--- config.mk ---
export PLATFORM = asap7
export DESIGN_NAME = jtag_ir_param
export DESIGN_NICKNAME = d
export VERILOG_FILES = /design/src/rtl/jtag_pkg.sv /design/src/rtl/jtag_ir_decoder.sv /design/src/rtl/jtag_ir_param.sv
export SDC_FILE = /design/constraint.sdc
export NUM_CORES = 1
export LEC_CHECK = 0
export BUFFER_PORTS_ARGS = -buffer_cell BUFx2_ASAP7_75t_R
export CORE_UTILIZATION = 53
export CORNER = BC
export CTS_CLUSTER_DIAMETER = 25
export DETAILED_ROUTE_END_ITERATION = 7
export PLACE_DENSITY = 0.79
export SYNTH_ARGS = -nofsm -noshare
export SYNTH_HDL_FRONTEND = slang
export SYNTH_SLANG_ARGS = --single-unit
--- constraint.sdc ---
# times in ps, capacitances in fF
create_clock -name tck -period 160 [get_ports tck]
set_input_delay 8 -clock tck [delete_from_list [all_inputs] [get_ports tck]]
set_output_delay 8 -clock tck [all_outputs]
set_load 0.5 [all_outputs]
--- src/rtl/jtag_pkg.sv ---
// Shared JTAG instruction-register definitions: default IR width, opcode map,
// one-hot select indices and a helper that turns an index into a select vector.
package jtag_pkg;

  localparam int JTAG_IR_WIDTH   = 4;
  localparam int JTAG_INST_COUNT = 10;

  localparam logic [31:0] OP_EXTEST         = 32'h0;
  localparam logic [31:0] OP_IDCODE         = 32'h1;
  localparam logic [31:0] OP_SAMPLE_PRELOAD = 32'h2;
  localparam logic [31:0] OP_INTEST         = 32'h3;
  localparam logic [31:0] OP_CLAMP          = 32'h4;
  localparam logic [31:0] OP_HALT           = 32'h8;
  localparam logic [31:0] OP_STEP           = 32'h9;
  localparam logic [31:0] OP_RESUME         = 32'hA;
  localparam logic [31:0] OP_RESET          = 32'hB;
  // BYPASS is all-ones at whatever IR width is instantiated; this is the default-width value.
  localparam logic [JTAG_IR_WIDTH-1:0] OP_BYPASS = '1;

  typedef enum logic [3:0] {
    IDX_BYPASS,
    IDX_EXTEST,
    IDX_IDCODE,
    IDX_SAMPLE_PRELOAD,
    IDX_INTEST,
    IDX_CLAMP,
    IDX_HALT,
    IDX_STEP,
    IDX_RESUME,
    IDX_RESET
  } inst_idx_e;

  function automatic logic [JTAG_INST_COUNT-1:0] inst_onehot(input inst_idx_e idx);
    return JTAG_INST_COUNT'(1) << idx;
  endfunction

endpackage

--- src/rtl/jtag_ir_decoder.sv ---
// Combinational opcode decoder: raw IR value to one-hot instruction select plus
// an "unknown opcode" flag. Anything not in the opcode map selects BYPASS.
module jtag_ir_decoder
  import jtag_pkg::*;
#(
  parameter int IR_WIDTH   = JTAG_IR_WIDTH,
  parameter int INST_COUNT = JTAG_INST_COUNT
) (
  input  logic [IR_WIDTH-1:0]   i_opcode,
  output logic [INST_COUNT-1:0] o_instructions,
  output logic                  o_invalid
);

  localparam int OPW = (IR_WIDTH > 32) ? IR_WIDTH : 32;

  logic [OPW-1:0] w_opcode;
  inst_idx_e      w_idx;
  logic           w_invalid;

  assign w_opcode = OPW'(i_opcode);

  // All-ones is checked first so narrow IRs (e.g. width 2, where 3 is also INTEST) still bypass.
  always_comb begin
    w_idx     = IDX_BYPASS;
    w_invalid = 1'b0;
    if (&i_opcode) begin
      w_idx = IDX_BYPASS;
    end else begin
      case (w_opcode)
        OPW'(OP_EXTEST):         w_idx = IDX_EXTEST;
        OPW'(OP_IDCODE):         w_idx = IDX_IDCODE;
        OPW'(OP_SAMPLE_PRELOAD): w_idx = IDX_SAMPLE_PRELOAD;
        OPW'(OP_INTEST):         w_idx = IDX_INTEST;
        OPW'(OP_CLAMP):          w_idx = IDX_CLAMP;
        OPW'(OP_HALT):           w_idx = IDX_HALT;
        OPW'(OP_STEP):           w_idx = IDX_STEP;
        OPW'(OP_RESUME):         w_idx = IDX_RESUME;
        OPW'(OP_RESET):          w_idx = IDX_RESET;
        default: begin
          w_idx     = IDX_BYPASS;
          w_invalid = 1'b1;
        end
      endcase
    end
  end

  // INST_COUNT must be at least JTAG_INST_COUNT for the select to stay one-hot.
  assign o_instructions = INST_COUNT'(inst_onehot(w_idx));
  assign o_invalid      = w_invalid;

endmodule

--- src/rtl/jtag_ir_param.sv ---
// Parametrised JTAG instruction register: capture/shift on posedge tck, tdo and
// instruction update on negedge tck, all qualified by TAP state enables.
module jtag_ir_param
  import jtag_pkg::*;
#(
  parameter int  IR_WIDTH       = JTAG_IR_WIDTH,
  parameter int  INST_COUNT     = JTAG_INST_COUNT,
  parameter bit  STATUS_CAPTURE = 1'b1,
  localparam int STATUS_W       = (IR_WIDTH > 2) ? IR_WIDTH - 2 : 1
) (
  input  logic                  tck,
  input  logic                  tl_reset,
  input  logic                  tdi,
  input  logic                  capture_ir,
  input  logic                  shift_ir,
  input  logic                  update_ir,
  input  logic [STATUS_W-1:0]   status_in,
  output logic                  tdo,
  output logic                  tdo_en,
  output logic [INST_COUNT-1:0] instructions,
  output logic [IR_WIDTH-1:0]   ir_opcode,
  output logic                  ir_invalid
);

  logic [IR_WIDTH-1:0]   r_shift;
  logic                  r_tdo;
  logic                  r_tdo_en;
  logic [IR_WIDTH-1:0]   r_opcode;
  logic [INST_COUNT-1:0] r_inst;
  logic                  r_invalid;

  logic [IR_WIDTH-1:0]   w_capture;
  logic [INST_COUNT-1:0] w_dec_inst;
  logic                  w_dec_invalid;

  // A 2-bit IR has no room for status; its status_in port is a dummy bit.
  generate
    if (IR_WIDTH > 2) begin : g_status
      logic [STATUS_W-1:0] w_status;
      assign w_status  = STATUS_CAPTURE ? status_in : '0;
      assign w_capture = {w_status, 2'b01};
    end else begin : g_no_status
      assign w_capture = 2'b01;
    end
  endgenerate

  always_ff @(posedge tck or negedge tl_reset) begin
    if (!tl_reset) begin
      r_shift <= IR_WIDTH'(2'b01);
    end else if (capture_ir) begin
      r_shift <= w_capture;
    end else if (shift_ir) begin
      r_shift <= {tdi, r_shift[IR_WIDTH-1:1]};
    end
  end

  jtag_ir_decoder #(
    .IR_WIDTH   (IR_WIDTH),
    .INST_COUNT (INST_COUNT)
  ) u_decoder (
    .i_opcode       (r_shift),
    .o_instructions (w_dec_inst),
    .o_invalid      (w_dec_invalid)
  );

  // Negedge stage: tdo stays stable across the next posedge, and the update
  // lands half a cycle into Update-IR, sampling the value left by the posedge.
  always_ff @(negedge tck or negedge tl_reset) begin
    if (!tl_reset) begin
      r_tdo     <= 1'b0;
      r_tdo_en  <= 1'b0;
      r_opcode  <= IR_WIDTH'(OP_IDCODE);
      r_inst    <= INST_COUNT'(inst_onehot(IDX_IDCODE));
      r_invalid <= 1'b0;
    end else begin
      r_tdo    <= r_shift[0];
      r_tdo_en <= shift_ir;
      if (update_ir) begin
        r_opcode  <= r_shift;
        r_inst    <= w_dec_inst;
        r_invalid <= w_dec_invalid;
      end
    end
  end

  assign tdo          = r_tdo;
  assign tdo_en       = r_tdo_en;
  assign instructions = r_inst;
  assign ir_opcode    = r_opcode;
  assign ir_invalid   = r_invalid;

endmodule

Word-level counts from Yosys, hierarchy flattened

Index checks and enable logic that the tools add are counted.

Equality and inequality tests: 8
Shift-type cells: 1
Reductions and logical operators: 4
Multiplexer cells: 6

Operator list:

| kind                                                               | count |
|---|---|
| 4-bit case mux with 9 select lines                                 | 1 |
| 32-bit logical NOT                                                 | 1 |
| 4-bit == test, second input constant                               | 4 |
| 4-bit 2-to-1 mux                                                   | 3 |
| 1-bit by 4-bit << shifter with 10-bit output, first input constant | 1 |
| 9-bit OR reduction                                                 | 1 |
| 4-bit by 2-bit == test with 1-bit output, second input constant    | 2 |
| 4-bit by 1-bit == test with 1-bit output, second input constant    | 1 |
| 4-bit by 3-bit == test with 1-bit output, second input constant    | 1 |
| 4-bit AND reduction                                                | 1 |
| 1-bit 2-to-1 mux                                                   | 2 |
| 2-bit nonzero test                                                 | 1 |

Register bits: 21
Word-level logic and storage cells: 25
Input port bits: 8
Output and inout bits: 17

Logic depth before layout (Yosys ltp)

Word-level depth: 4
Mapped depth: 5
Depth with buffers taken out: 3

By module

From an unflattened synthesis, not the netlist that was laid out.

Cell total of the unflattened synthesis: 125
Area, all modules: 15.892 sq um

By module, submodules not included:

| module          | instances | sequential area each (sq um) | area each (sq um) | cells each |
|---|---|---|---|---|
| jtag_ir_param   | 1         | 7.961                        | 13.866            | 102 |
| jtag_ir_decoder | 1         | 0.000                        | 2.027             | 23 |

==> parameters.txt <==
Parameter                              Value

Route
  Routed via count    around 1400
  Number of iterations in the first detailed-routing pass    2
  Count of nets left with antenna violations after detail routing    0
  WL final    402 um
  Number of DRC violations after detailed routing    0
  Per-cell via count in the routed design    5.70
  Drt wl/cell    about 1.7 um
  Violation count after the first detailed-route iteration    20

Worst setup path
  CP bufs+invs    2
  Critical path's slowest cell    DFFASRHQNx1_ASAP7_75t_R
  Arrival time at the worst endpoint    158 ps
  Largest stage delay on the critical path    52 ps
  Setup crit end kind    register
  Classification of the worst setup path    reg -> reg
  Cell Chain, Critical Path    BUFx6f, INVx6, AND5x2, AO21x1
  CP Data Required Time    110 ps
  Largest fanout on the critical path    6
  Startpoint type of the worst setup path    register
  Kind of cell with the highest combined delay on the critical path    flip-flops

Worst hold path
  Worst hold path type    in -> async

Yosys
  Most instantiated cells after synthesis    DFFASRHQNx1_ASAP7_75t_R (21), INVx1_ASAP7_75t_R (20), AND5x1_ASAP7_75t_R (7), NAND2x1_ASAP7_75t_R (7)
  Syn. warnings    1
  Unique cell type count in the Yosys netlist    22
  Share of the synthesized area in the top cell type    about 54%
  Cell types occupying the most area after synthesis    DFFASRHQNx1_ASAP7_75t_R (54%), INVx1_ASAP7_75t_R (6.0%), AND5x1_ASAP7_75t_R (5.6%)
  Cell with the most instances after synthesis    DFFASRHQNx1_ASAP7_75t_R
  Part of the Yosys area used for sequential elements    54.3%
  Primary FF master, synth    DFFASRHQNx1_ASAP7_75t_R
  Post-synthesis average cell area    0.151 um2
  #FFs+latches synth    21
  Async set-reset flop share out of synthesis    100%
  Total standard cell area after synthesis    14.7 um2
  Largest area contributor in the synthesized netlist    DFFASRHQNx1_ASAP7_75t_R
  Post-synthesis instance total    97

Final layout
  Number of diodes added for antenna fixing    0
  Post-synthesis to final-layout area growth    66.0%
  Footprint of the multi-input gates    5.21 um2
  Area of all placed cells without fillers    ~24 um2
  Final-layout fill cell count    94
  Fraction of final layout cells with drive strength greater than 1    around 50%
  Final Core Density    91.6%
  Register area    7.96 um2
  NumNets Final    212

Global route
  Maximum number of pins on one net before global-route repair    13
  Remaining global-route overflow    0
  Number of global-route vias before repair    1267
  Global-route wire length before repair    545 um
  Global-route usage over all layers    8.26%

Clock tree
  Latest clock arrival within the worst-skew pair    between 40 and 50 ps
  Clock transition time at the flip-flop clock pins of the worst setup and hold paths    approximately 33 ps
  TritonCTS Sinks    21
  Maximum clock insertion buffer count    2
  H-tree level count    1
  Clock tree root driver cell    BUFx2_ASAP7_75t_R
  Cts bufs inserted    3
  TritonCTS clock tree    done

Place
  Final weighted congestion in routability-driven placement    approximately 0.47
  Placed inst area    18.5 um2
  Buffers on Ports    24
  Post-detail-place hpwl    196 um

Floorplan
  Die Outline Area    ~53 um2
  Die Y-Extent    between 7 and 8 um
  Die outline width    roughly 7.3 um
  Cell Rows    19
  Placeable core region    26.6 um2
  Count of pins on the block boundary    25
  Starting Density    55.2%

Pwr
  Power per cell area    approximately 22000 nW/um2
  Static leakage    between 0.01 and 0.015 uW
  VDD IR-drop max    10.3 mV

STA
  PnR worst setup slack    -48.5 ps
  Unrepaired setup endpoints after global routing    true
  Slew at the pin closest to its max-slew limit    44.1 ps
  Worst clock skew    9.54 ps
  Total count of max-transition violations in the final report    0
  Number of setup violations in the final report    35
  Hold Violations, Final    0
  Slew Limit Headroom    86.2%
  Accumulated negative setup slack    -1295 ps

Status
  Result of the run    finished, violations left
  Violated checks    negative setup slack

Run
  Count of maximum capacitance violations    0
[sequential cells by signal, summed over array words and instances, names as in the netlist]
name / count
instructions: 10
ir_invalid: 1
ir_opcode: 4
r_shift: 4
tdo: 1
tdo_en: 1
[timing repair]
action                                  4_1_cts  5_1_grt
endpoints found under the setup margin       33       33
cloned                                        1        0
hold endpoints to repair                      8        0
hold buffers                                 10        0
resized for setup                            22       10
pin swaps                                     5        3
setup buffers                                14       16
[worst reg2reg max path: cells and delay by family, from the launching register on]
family,cells,stage delay (ps)
and+or+nand+nor,1,26
buffers and inverters,2,29
DFF,1,52
AOI/OAI and AO/OA,1,13
[power breakdown]
group | total [uW] | switching [uW] | leakage, uW | internal, uW
combinational | 153 | 67.9 | 0.0104 | 85.3
clock | 211 | 118 | 0.000636 | 93.0
sequential | 170 | 7.12 | 0.00235 | 163
total | 534 | 193 | 0.0134 | 341
[metal layers]
metal,global-route usage (%),vias up,routed length (um)
M3,16.8,126,209
M6,0,0,0
M1,-,503,-
M7,0,-,0
M5,3.41,0,16
M4,4.47,24,55
M2,16.0,720,122
[cell type report]
cell class | instances | share of cell area (%)
multi-input cells | 43 | 21.4
repair buffers | 74 | 27.5
clock buffers | 4 | 1.86
flip-flops and latches | 21 | 32.7
tie cells | 21 | 3.77
clock inverters | 17 | 3.05
inverters | 23 | 5.15
well taps | 38 | 4.55
[path summary, 6_finish.rpt]
kind,startpoint,endpoint,slack [ps],cells past startpoint
worst max-delay path,r_shift[1]$_DFFE_PN0P_,instructions[8]$_DFFE_NN0P_,-48,4
worst min-delay path,tl_reset,r_shift[1]$_DFFE_PN0P_,0.7,3
worst max register to register,r_shift[1]$_DFFE_PN0P_,instructions[8]$_DFFE_NN0P_,-48,4
worst min register to register,instructions[6]$_DFFE_NN0P_,instructions[6]$_DFFE_NN0P_,48,2
max in group asynchronous,tl_reset,instructions[6]$_DFFE_NN0P_,64,3
min in group tck,capture_ir,r_shift[2]$_DFFE_PN0P_,6,4
[placed cells by master (no fill, tap or decap)]
master                   count
AO22x1_ASAP7_75t_R           1
OA21x2_ASAP7_75t_R           6
TIEHIx1_ASAP7_75t_R         21
OAI21x1_ASAP7_75t_R          2
AO21x1_ASAP7_75t_R           6
BUFx12_ASAP7_75t_R           1
BUFx3_ASAP7_75t_R           47
NAND2x1_ASAP7_75t_R          5
NOR2x1_ASAP7_75t_R           1
AND2x2_ASAP7_75t_R           1
AO32x1_ASAP7_75t_R           1
OA211x2_ASAP7_75t_R          2
BUFx4f_ASAP7_75t_R           1
OR5x1_ASAP7_75t_R            2
NAND2x2_ASAP7_75t_R          2
AND5x1_ASAP7_75t_R           3
INVx1_ASAP7_75t_R           36
BUFx6f_ASAP7_75t_R           8
INVx6_ASAP7_75t_R            1
INVx5_ASAP7_75t_R            3
AND2x4_ASAP7_75t_R           1
OR3x1_ASAP7_75t_R            3
AO21x2_ASAP7_75t_R           2
OR2x2_ASAP7_75t_R            1
AND5x2_ASAP7_75t_R           4
BUFx2_ASAP7_75t_R           21
DFFASRHQNx1_ASAP7_75t_R     21
[kinds of logic (layout without fill, tap and decap cells)]
kind of cell           count (synthesis)  after routing  share of synthesized area [%]
buffers and inverters                 32            118                           15.9
and+or+nand+nor                       23             23                           15.5
DFF                                   21             21                           54.3
AOI/OAI and AO/OA                     20             20                           14.0
other                                  1             21                          0.298
[metrics by stage]
| step | total power, uW | cells | hold WS (ps) | worst slack [ps] |
|---|---|---|---|---|
| 3_5_place_dp | 303 | 181 | 22.9 | -50.3 |
| 2_1_floorplan | 274 | 117 | -17.8 | -39.9 |
| 5_1_grt | 552 | 241 | 0.961 | -50.4 |
| 3_3_place_gp | 301 | 181 | 23.0 | -47.0 |
| 4_1_cts | 498 | 226 | 1.87 | -45.9 |
| 6_report | 534 | 241 | 0.717 | -48.5 |
No activity file was read; power rests on OpenSTA's default activity.
